### config.mk
export PLATFORM = ihp-sg13g2
export DESIGN_NAME = hazard_ctrl
export DESIGN_NICKNAME = d
export VERILOG_FILES = /design/src/rtl/hazard_ctrl.sv
export SDC_FILE = /design/constraint.sdc
export NUM_CORES = 1
export LEC_CHECK = 0
export BUFFER_PORTS_ARGS = -buffer_cell sg13g2_buf_2
export CELL_PAD_IN_SITES_DETAIL_PLACEMENT = 2
export CELL_PAD_IN_SITES_GLOBAL_PLACEMENT = 2
export CORE_UTILIZATION = 20
export DETAILED_ROUTE_END_ITERATION = 10
export PLACE_DENSITY = 0.79
export SLEW_MARGIN = 20
export SYNTH_ARGS = -nofsm -noshare
export SYNTH_HDL_FRONTEND = slang
export SYNTH_SLANG_ARGS = --single-unit
### constraint.sdc
create_clock -name clk_i -period 1.3 [get_ports clk_i]
set_input_delay 0.26 -clock clk_i [delete_from_list [all_inputs] [get_ports clk_i]]
set_output_delay 0.26 -clock clk_i [all_outputs]
set_load 0.01 [all_outputs]
### src/rtl/hazard_ctrl.sv
// Pipeline hazard/stall controller: load-use stalls, ID-branch flushes, memory-wait freeze, sticky watchdog.
// Optional performance counters are built only when HAZARD_PERF_EN is defined.
module hazard_ctrl #(
  parameter int TIMEOUT = 255,
  parameter int CNT_W   = 8
) (
  input  logic        clk_i,
  input  logic        rst_i,
  input  logic [4:0]  ifid_rs_i,
  input  logic [4:0]  ifid_rt_i,
  input  logic        ifid_uses_rt_i,
  input  logic        idex_memread_i,
  input  logic [4:0]  idex_rt_i,
  input  logic        branch_taken_i,
  input  logic        mem_req_i,
  input  logic        mem_ready_i,
  output logic        pc_write_o,
  output logic        ifid_hold_o,
  output logic        ifid_flush_o,
  output logic        idex_bubble_o,
  output logic        pipe_freeze_o,
  output logic        error_o,
  output logic [31:0] stall_cycles_o,
  output logic [31:0] flush_count_o
);

  typedef enum logic [1:0] {RUN, MEM_WAIT, ERROR} state_t;

  localparam logic [CNT_W-1:0] TIMEOUT_C = CNT_W'(TIMEOUT);

  state_t           state_q, state_d;
  logic [CNT_W-1:0] wait_cnt_q, wait_cnt_d;
  logic             lu, ms, frozen, err;

  assign lu = idex_memread_i && (idex_rt_i != 5'd0) &&
              ((idex_rt_i == ifid_rs_i) || (ifid_uses_rt_i && (idex_rt_i == ifid_rt_i)));
  assign ms = mem_req_i && !mem_ready_i;

  always_comb begin
    state_d       = state_q;
    wait_cnt_d    = wait_cnt_q;
    frozen        = 1'b0;
    err           = 1'b0;
    pc_write_o    = 1'b1;
    ifid_hold_o   = 1'b0;
    ifid_flush_o  = 1'b0;
    idex_bubble_o = 1'b0;
    pipe_freeze_o = 1'b0;
    error_o       = 1'b0;

    case (state_q)
      RUN: begin
        if (ms) begin
          frozen     = 1'b1;
          wait_cnt_d = CNT_W'(1);
          state_d    = MEM_WAIT;
        end
      end
      MEM_WAIT: begin
        if (!mem_ready_i) begin
          frozen = 1'b1;
          if (wait_cnt_q == TIMEOUT_C) state_d = ERROR;
          else                         wait_cnt_d = wait_cnt_q + 1'b1;
        end else begin
          state_d    = RUN;
          wait_cnt_d = '0;
        end
      end
      ERROR: begin
        frozen = 1'b1;
        err    = 1'b1;
      end
      default: begin
        state_d    = RUN;
        wait_cnt_d = '0;
      end
    endcase

    // A stale branch under a load-use stall is dropped; it re-resolves once operands arrive.
    if (frozen) begin
      pc_write_o    = 1'b0;
      ifid_hold_o   = 1'b1;
      pipe_freeze_o = 1'b1;
      error_o       = err;
    end else if (lu) begin
      pc_write_o    = 1'b0;
      ifid_hold_o   = 1'b1;
      idex_bubble_o = 1'b1;
    end else if (branch_taken_i) begin
      ifid_flush_o  = 1'b1;
    end

    if (rst_i) begin
      pc_write_o    = 1'b0;
      ifid_hold_o   = 1'b1;
      ifid_flush_o  = 1'b0;
      idex_bubble_o = 1'b1;
      pipe_freeze_o = 1'b1;
      error_o       = 1'b0;
    end
  end

  always_ff @(posedge clk_i or posedge rst_i) begin
    if (rst_i) begin
      state_q    <= RUN;
      wait_cnt_q <= '0;
    end else begin
      state_q    <= state_d;
      wait_cnt_q <= wait_cnt_d;
    end
  end

`ifdef HAZARD_PERF_EN
  logic [31:0] stall_cycles_q, stall_cycles_d;
  logic [31:0] flush_count_q, flush_count_d;

  // ERROR cycles are excluded so a dead memory does not swamp the stall count.
  always_comb begin
    stall_cycles_d = stall_cycles_q;
    flush_count_d  = flush_count_q;
    if (!pc_write_o && (state_q != ERROR)) stall_cycles_d = stall_cycles_q + 32'd1;
    if (ifid_flush_o)                      flush_count_d  = flush_count_q + 32'd1;
  end

  always_ff @(posedge clk_i or posedge rst_i) begin
    if (rst_i) begin
      stall_cycles_q <= '0;
      flush_count_q  <= '0;
    end else begin
      stall_cycles_q <= stall_cycles_d;
      flush_count_q  <= flush_count_d;
    end
  end

  assign stall_cycles_o = stall_cycles_q;
  assign flush_count_o  = flush_count_q;
`else
  assign stall_cycles_o = 32'd0;
  assign flush_count_o  = 32'd0;
`endif

endmodule
Yosys cells after proc, flatten, opt, wreduce, memory -nomap -nowiden

Index checks and enable logic that the tools add are counted.

Eq/ne operators: 8
Multiplexer cells: 28
Add/subtract/negate cells: 1
Bitwise gates (word level): 1
Reduce and logical (&&, ||, !) cells: 10

Operator list:

| kind                  | number |
|---|---|
| $mux W8               | 3 |
| $pmux W8 S3           | 1 |
| $mux W1               | 19 |
| $eq A5 B5 Y1          | 2 |
| $add A8 B1 Y8 const B | 1 |
| $eq A8 B8 Y1 const B  | 1 |
| $mux W2               | 3 |
| $ne A3 B3 Y1 const B  | 2 |
| $pmux W2 S3           | 1 |
| $reduce_and A3 Y1     | 2 |
| $reduce_bool A5 Y1    | 1 |
| $logic_and A1 B1 Y1   | 4 |
| $pmux W1 S3           | 1 |
| $eq A2 B1 Y1 const B  | 1 |
| $eq A2 B2 Y1 const B  | 1 |
| $logic_not A2 Y1      | 1 |
| $ne A2 B2 Y1 const B  | 1 |
| $logic_not A1 Y1      | 1 |
| $logic_or A1 B1 Y1    | 1 |
| $not A1 Y1            | 1 |

Output and inout port bits: 70
Input bits: 22
Word-level logic and storage cells: 50
Bits in registers: 10

Logic depth before layout (Yosys ltp)

Gate-level depths: netlist (run 1).

Word-level depth: 7
Depth in mapped cells: 6
Depth with buffers taken out: 5

Least setup slack after synthesis (run 1)

OpenSTA, ideal clock, no wires.

Kind: input-to-output
From: in rst_i
To: out ifid_flush_o
Path buffers: 0
Stages on the path: 3
Setup slack: 186 ps
Arrival time: 854 ps
Required time: 1040 ps
Path through: inv_1 nand3_1 nor3_1

Cells in the longest elaborated chain, start to end: 1

Ends and longest elaborated chain:

| element         | line | source |
|---|---|---|
| start, declared | 8    | `input logic rst_i,` |
| $mux W1         | 93   | `if (rst_i) begin` |
| end, declared   | 19   | `output logic ifid_flush_o,` |

Every way passes these cells.

Worst setup path in the final report (run 1)

From: in idex_rt_i[1]
To: out ifid_hold_o

Cells in the longest elaborated chain, start to end: 7
Elaborated cells between the ends (all ways): 10
Classes of those cells: eq/ne (2); mux (3); reduce/logical (5)

Ends and longest elaborated chain:

| element               | line | source |
|---|---|---|
| start, declared       | 13   | `input logic [4:0] idex_rt_i,` |
| $eq A5 B5 Y1          | 36   | `((idex_rt_i == ifid_rs_i) \|\| (ifid_uses_rt_i && (idex_rt_i == ifid_rt_i)));` |
| $logic_and A1 B1 Y1   | 36   |  |
| $logic_or A1 B1 Y1    | 36   |  |
| $logic_and A1 B1 Y1 * | 35   | `assign lu = idex_memread_i && (idex_rt_i != 5'd0) &&` |
| $mux W1 *             | 85   | `end else if (lu) begin` |
| $mux W1 *             | 80   | `if (frozen) begin` |
| $mux W1 *             | 93   |  |
| end, declared         | 18   | `output logic ifid_hold_o,` |

Mark *: on every way between the ends. The rest lies on a longest branch, timed or not.

==> results of run 1 <==
## synth_stat cells
cell type   n  area, µm²
or4_1       1       14.5
a21o_1      1       12.7
nor2b_1     1       9.07
nor2_2      1       10.9
nand3_1     5       45.4
xor2_1     10        145
o21ai_1    15        136
or2_1       3       27.2
and2_1      2       18.1
xnor2_1     1       14.5
nand2b_1    4       36.3
nor2_1      6       43.5
dfrbpq_1   10        490
nand2_1     5       36.3
buf_1      65        472
a21oi_1     7       63.5
nand4_1     1       10.9
and4_1      2       29.0
buf_8       1       23.6
tielo       1       7.26
nor4_1      1       10.9
inv_1       3       16.3
nor3_1      5       45.4
a22oi_1     2       21.7
## kinds of logic after synthesis
logic type	synth area share (%)
compound gates	13.4
simple gates	19.4
other cells	0.417
buf+inv	29.4
flops	28.2
xor+xnor	9.18
## worst max path at each step
stage / endpoint / slack (ns) / startpoint / cells after the start
finish: ifid_hold_o / 0.02 / idex_rt_i[1] / 7
global route: ifid_hold_o / -0.04 / idex_rt_i[2] / 7
CTS: idex_bubble_o / 0.01 / idex_rt_i[0] / 7
detailed placement: ifid_hold_o / -0.001 / idex_rt_i[0] / 7
global placement: ifid_hold_o / -0.002 / idex_rt_i[0] / 7
floorplan: ifid_flush_o / 0.19 / rst_i / 3
## cell type report
class | instances | area, µm² | area share (%)
Timing Repair Buffer | 44 | 443 | 19.9
Inverter | 3 | 16.3 | 0.733
Clock buffer | 3 | 43.5 | 1.96
Tie cell | 64 | 464 | 20.9
Sequential cell | 10 | 492 | 22.1
Multi-Input combinational cell | 73 | 767 | 34.5
## state kept, by name, summed over array words and instances (netlist names)
register / count
state_q: 2
wait_cnt_q: 8
## worst max-delay path, cell delays in order
cell and delay [ns]:
buf_16 0.06, buf_8 0.07, or4_1 0.18, o21ai_1 0.16, nor2_2 0.09, or2_1 0.12, buf_2 0.08
## layer usage
metal	wire [µm]	share of wire (%)	GRT usage, %	up-vias
Metal5	0	0	0	-
Metal2	2970	57	9.80	359
Metal3	2260	43	6.71	2
Metal4	2	0.038	0	0
Metal1	-	-	-	472
## what timing repair did
action | 4_1_cts | 5_1_grt
endpoints found under the hold margin | 0 | 0
pin swaps | 1 | 8
gates resized for setup | 1 | 10
setup endpoints to repair | 2 | 4
setup buffers | 1 | 5
## stage by stage
step | total power, mW | util [%]
after floorplan | 0.567 | -
after global placement | 0.586 | 24.1
after detailed placement | 0.589 | 24.1
after CTS | 0.741 | 24.8
after global routing | 0.808 | 26.5
final | 0.767 | 26.5
## power breakdown
part	switching (mW)	internal, mW
Combinational	0.111	0.0679
Clock	0.0659	0.0846
Sequential	0.00692	0.430
Total	0.184	0.583
==> run metrics, run 1 <==
outcome=finished clean; # nets final=about 220; Tap Count=0; Setup TNS Final=0 ns; most frequent cells in the layout=64 x tielo, 25 x buf_2, 15 x o21ai_1, 15 x buf_1, 10 x xor2_1; Slew HR=approximately nine tenths; Hold Path End=state_q[0]; GRT overflow=0; worst setup path category=in2out; Setup WS post-layout=about 0.016 ns; Std-Cell Rows=24; CTS H-tree depth=1; min Tclk post-route=1.28 ns; Root Driver=buf_4; initial antenna violation count=0; HP Start=state_q[0]; CTS Buf Count=3; Yosys cell types=24; Slew Viols, Final=0; clk buf depth=2; HP Class=reg2reg; Final GP Congestion=roughly 0.57; Pre-antenna DRT Iters=2; RSZ-0062 raised after global routing=yes; initial DRC count=28; initial core utilization=between 20% and 30%; Post-Syn Area=between 1500 and 2000 µm²; fin area=2230 µm²; WHS=just over 0.3 ns; Final setup violation count=0; sequential area share after synthesis=~28%; reg-to-reg slack, setup=0.21 ns; Tcrit/Tclk final=98.7%; diode count=0; Placed Cells=188; antenna-violating nets left=0; Worst Skew=~0.0034 ns; maxcap violations=0; Post-Layout Cell Count=197; CP Launch Type=input port; Req. time, crit path=1.04 ns; IO Pins=roughly 90; total core area=approximately 8400 µm²; clk sink count=10; fillers=650; Detail Placement HPWL=between 4000 and 5000 µm; Die ar.=~16000 µm²; Setup WS pre-CTS=-0.000994 ns; Mean Syn Cell Area=between 10 and 15 µm²; Avg Vias per Cell=roughly 4.2; share of layout cells above drive strength 1=about a fifth; Fmax=a little under 0.8 GHz; Lkg Pwr=around 380 nW; largest net degree at the start of global routing=9; Final Routed Wirelength=5230 µm; Post-CTS Hold Fix Bufs=0; RR Startpoint=wait_cnt_q[1]; vias in the first global route=~980; final hold vios=0; CTS tree=done; CP max FO=3; # DRC=0; VDD IR-drop max=3010 µV; GR Util All Layers=4.04%; FF-to-FF path depth=6; die width=between 100 and 150 µm; area grow syn2layout=27.9%; synthesis-stage register bit count=10; Critical Path Sink Type=primary output; WL/cell=roughly 27 µm; Slew @ Worst Pin=about 0.23 ns; first-pass GRT wire length=about 7000 µm; Worst R2R End=wait_cnt_q[6]; Die Span Y=approximately 130 µm; # port buffers=27; commonest non-fill, non-tap cell in the layout=tielo; DR vias=about 830; Area after DPL=2030 µm²; Clk Latency, worst-skew pair=~0.17 ns; CP Data Arrival Time=approximately 1.0 ns; pins over their fanout limit=0; Cells after Synth=approximately 150; PwrDens=345 nW/µm²; clock slew at reported path FFs=approximately 0.04 ns; hold depth=1; Synthesis Warnings=1
Note: power is estimated with default switching activity, not from simulation.
==> run 2: changes to the inputs <==
--- a/config.mk
+++ b/config.mk
@@ -6,7 +6,8 @@
 export NUM_CORES = 1
 export LEC_CHECK = 0
-export BUFFER_PORTS_ARGS = -buffer_cell sg13g2_buf_2
+export BUFFER_PORTS_ARGS = -buffer_cell sg13g2_buf_4
 export CELL_PAD_IN_SITES_DETAIL_PLACEMENT = 2
 export CELL_PAD_IN_SITES_GLOBAL_PLACEMENT = 2
+export CORE_ASPECT_RATIO = 0.7
 export CORE_UTILIZATION = 20
 export DETAILED_ROUTE_END_ITERATION = 10
==> constraint.sdc (replaced) <==
create_clock -name clk_i -period 1.3 [get_ports clk_i]
set_input_delay 0.26 -clock clk_i [delete_from_list [all_inputs] [get_ports clk_i]]
set_output_delay 0.26 -clock clk_i [all_outputs]
set_load 0.1 [all_outputs]
==> run metrics, run 2 (synthesized netlist as in run 1, its figures left out) <==
outcome=finished, violations left; failing checks=setup timing; Metal2 WL=about 3000 µm; Final Util=about 29%; clk sink count=10; CP Launch Type=input port; HP Class=reg2reg; Req. time, crit path=~1.0 ns; crit-path max cell delay=about 0.15 ns; Tcrit/Tclk final=103%; Detail Placement HPWL=4520 µm; CTS H-tree depth=1; initial core utilization=a little over 20%; Avg Vias per Cell=roughly 4.3; Worst path slowest cell=or2_2; Tap Count=0; Setup TNS Final=-0.0910 ns; # nets final=220; most frequent cells in the layout=64 x tielo, 22 x buf_4, 15 x o21ai_1; Setup WS post-layout=-0.0403 ns; Final GP Congestion=0.492; pins over their fanout limit=0; initial antenna violation count=0; Die ar.=~17000 µm²; GRT overflow=0; PwrDens=469 nW/µm²; Metal4 WL=8 µm; Most flops, register=wait_cnt_q; worst setup path category=in2out; # port buffers=27; CTS Buf Count=3; # DRC=0; delay-heaviest family, CP=simple AND/OR/NAND/NOR gates; Final Routed Wirelength=around 5300 µm; min Tclk post-route=~1.3 ns; CP max FO=3; Root Driver=buf_4; Fmax=around 0.75 GHz; CP Data Arrival Time=around 1.1 ns; Slew Viols, Final=0; area grow syn2layout=41.7%; Area after DPL=2210 µm²; initial DRC count=24; CTS tree=done; Pre-antenna DRT Iters=4; clock slew at reported path FFs=roughly 0.04 ns; CP cell instances=buf_8 > buf_2 > xnor2_1 > and2_1 > a22oi_1 > nor2_2 > buf_1 > or2_2 > buf_16; diode count=0; Slew HR=roughly 90%; final hold vios=0; DR vias=848; fin area=between 2000 and 2500 µm²; commonest non-fill, non-tap cell in the layout=tielo; IO Pins=92; clk buf depth=2; Std-Cell Rows=20; Clk Latency, worst-skew pair=0.16 ns; Slew @ Worst Pin=~0.24 ns; Final setup violation count=3; largest registers=wait_cnt_q (8), state_q (2); total core area=8380 µm²; share of layout cells above drive strength 1=between 20% and 30%; max FFs per register=8; GR Util All Layers=4.20%; Lkg Pwr=roughly 380 nW; VDD IR-drop max=about 1800 µV; first-pass GRT wire length=between 7000 and 8000 µm; die width=between 100 and 150 µm; largest net degree at the start of global routing=9; crit path buf inv count=4; vias in the first global route=roughly 1000; RSZ-0062 raised after global routing=yes; WHS=just over 0.3 ns; Worst Skew=about 0.0014 ns; Die Span Y=roughly 110 µm; Metal3 Wirelength=2230 µm; antenna-violating nets left=0; WL/cell=around 27 µm; Critical Path Sink Type=primary output; maxcap violations=0
==> run 2: what timing repair did <==
action | in CTS | in global routing
setup buffers | 2 | 1
resized for setup | 16 | 2
cloned | 0 | 0
pin swaps | 9 | 3
hold buffers | 0 | 0
setup endpoints to repair | 4 | 4
==> run 2: layout make-up <==
cell class	instances	area, µm²
inverters	3	18.1
multi-input cells	73	767
tie cells	64	464
clock buffers	3	43.5
fillers	622	5920
flip-flops and latches	10	490
repair buffers	43	682
==> run 2: final timing paths <==
kind,start,end,slack (ns),cells after the start
min in group asynchronous,rst_i,wait_cnt_q[7],0.34,2
setup / recovery,idex_rt_i[3],ifid_hold_o,-0.04,9
hold reg to reg,wait_cnt_q[7],wait_cnt_q[7],0.30,2
hold / removal,wait_cnt_q[7],wait_cnt_q[7],0.30,2
max in group asynchronous,rst_i,state_q[0],0.70,3
setup reg to reg,wait_cnt_q[1],wait_cnt_q[6],0.15,6
==> run 2: stage by stage <==
step / setup WS, ns / power [mW] / std cells
after floorplan: -0.847 / 0.926 / 216
after global placement: -0.0645 / 0.961 / 190
after detailed placement: -0.109 / 0.966 / 190
after CTS: -0.0412 / 1.15 / 195
after global routing: -0.107 / 1.20 / 196
final: -0.0403 / 1.16 / 196
==> run 2: layer usage <==
metal   track usage, %  part of all wire, %  up-vias
Metal5               0                    0        -
Metal2            10.6                   57      375
Metal4               0                 0.15        0
Metal3            6.75                   42        2
Metal1               -                    -      471
==> run 2: report_power, final <==
part	internal [mW]	switching, mW
Combinational	0.105	0.467
Clock	0.0846	0.0646
Sequential	0.429	0.00702
==> run 2: worst register-to-register path, stage by stage (launching register included) <==
cell	delay [ns]
dfrbpq_1	0.23
and4_1	0.21
buf_1	0.14
nand3_1	0.18
nor2b_1	0.12
o21ai_1	0.10
o21ai_1	0.06
==> run 3: changes to the inputs <==
Settings changed: CORE_ASPECT_RATIO 0.7 to default, PLACE_DENSITY 0.79 to 0.9, REMOVE_ABC_BUFFERS from default to 1.
==> run metrics, run 3 (synthesized netlist as in run 1, its figures left out) <==
min Tclk post-route=approximately 1.3 ns; Fmax=between 0.7 and 0.8 GHz; Final Routed Wirelength=5160 µm; RR Startpoint=wait_cnt_q[1]; WL/cell=26.5 µm; Tap Count=0; fillers=625; Root Driver=buf_4; critical path endpoint=ifid_hold_o; # port buffers=27; commonest non-fill, non-tap cell in the layout=tielo; VDD IR-drop max=3050 µV; Lkg Pwr=381 nW; DR vias=875; Critical Path Sink Type=primary output; GRT overflow=0; initial core utilization=around a fifth; Detail Placement HPWL=roughly 4400 µm; max FFs per register=8; GR Util All Layers=under 10%; Die Span Y=between 100 and 150 µm; Total Power Consumption=~1.1 mW; HP Class=reg2reg; PwrDens=just under 500 nW/µm²; Final setup violation count=3; crit path from=idex_rt_i[4]; failing checks=setup timing; fin area=roughly 2400 µm²; CTS H-tree depth=1; area grow syn2layout=36.5%; CP max FO=3; most frequent cells in the layout=64 x tielo, 24 x buf_4, 15 x o21ai_1; Avg Vias per Cell=approximately 4.5; Area after DPL=2200 µm²; Die ar.=~16000 µm²; Final GP Congestion=between 0.5 and 0.6; Setup TNS Final=-0.0226 ns; RSZ-0062 raised after global routing=yes; initial DRC count=17; final hold vios=0; Clk Latency, worst-skew pair=0.17 ns; total core area=~8400 µm²; diode count=0; share of layout cells above drive strength 1=a little under a fifth; worst setup path category=in2out; IO Pins=just over 90; vias in the first global route=between 900 and 1000; Slew Viols, Final=0; Slew HR=90.4%; antenna-violating nets left=0; die width=128 µm; first-pass GRT wire length=7280 µm; Tcrit/Tclk final=101%; clock slew at reported path FFs=roughly 0.04 ns; Setup WS post-layout=-0.0131 ns; Worst R2R End=wait_cnt_q[6]; CTS tree=done; largest registers=wait_cnt_q (8), state_q (2); Slew @ Worst Pin=approximately 0.24 ns; pins over their fanout limit=0; CTS Buf Count=3; CP Data Arrival Time=approximately 1.1 ns; initial antenna violation count=0; FF-to-FF path depth=6; largest net degree at the start of global routing=9; # DRC=0; clk buf depth=2; reg-to-reg slack, setup=roughly 0.19 ns; Pre-antenna DRT Iters=4; outcome=finished, violations left; # nets final=219; clk sink count=10; Req. time, crit path=1.04 ns; maxcap violations=0; Std-Cell Rows=24; CP Launch Type=input port; Worst Skew=0.00457 ns; Most flops, register=wait_cnt_q
-- run 3: power by group --
group / switching (mW) / total, mW / internal, mW
clock: 0.0680 / 0.153 / 0.0847
combinational: 0.466 / 0.557 / 0.0909
sequential: 0.00633 / 0.436 / 0.429
-- run 3: cell type report --
cell class                 count  area, µm²  share of cell area (%)
clock buffer                   3       43.5                    1.83
inverter                       3       16.3                   0.688
multi-input combinational     73        767                    32.3
sequential                    10        490                    20.6
tie                           64        464                    19.6
timing repair buffer          42        593                    25.0
-- run 3: repair_timing --
action / 4_1_cts / 5_1_grt
setup endpoints to repair: 4 / 5
setup buffers: 0 / 1
gates resized for setup: 10 / 3
hold buffers: 0 / 0
pin swaps: 2 / 5
-- run 3: worst min path at each step --
| stage | startpoint | endpoint | cells after the start | slack, ns |
|---|---|---|---|---|
| 6_report | wait_cnt_q[7] | wait_cnt_q[7] | 2 | 0.30 |
| 3_5_place_dp | state_q[0] | state_q[0] | 1 | 0.29 |
| 5_1_grt | wait_cnt_q[7] | wait_cnt_q[7] | 2 | 0.33 |
| 3_3_place_gp | state_q[0] | state_q[0] | 1 | 0.28 |
| 2_1_floorplan | wait_cnt_q[7] | wait_cnt_q[7] | 2 | 0.27 |
| 4_1_cts | state_q[0] | state_q[0] | 1 | 0.31 |
-- run 3: metrics by stage --
stage / std cells / hold slack, ns / utilization (%) / setup WS (ns)
2_1_floorplan: 150 / 0.270 / - / -1.41
3_3_place_gp: 191 / 0.283 / 26.1 / -0.0704
3_5_place_dp: 191 / 0.293 / 26.1 / -0.0881
4_1_cts: 194 / 0.305 / 27.6 / -0.00914
5_1_grt: 195 / 0.325 / 28.3 / -0.0912
6_report: 195 / 0.304 / 28.3 / -0.0131
-- run 3: worst max-delay path, stage by stage --
cell and delay, ns:
buf_4 0.07, or4_1 0.22, o21ai_1 0.17, nor2_2 0.09
or2_1 0.13, buf_8 0.11
-- run 3: routing by layer --
metal	part of all wire [%]	routed length (µm)	global-route usage (%)	vias up
Metal4	0.72	37	0	0
Metal5	0	0	0	-
Metal1	-	-	-	470
Metal2	54	2790	9.80	391
Metal3	45	2330	6.86	14
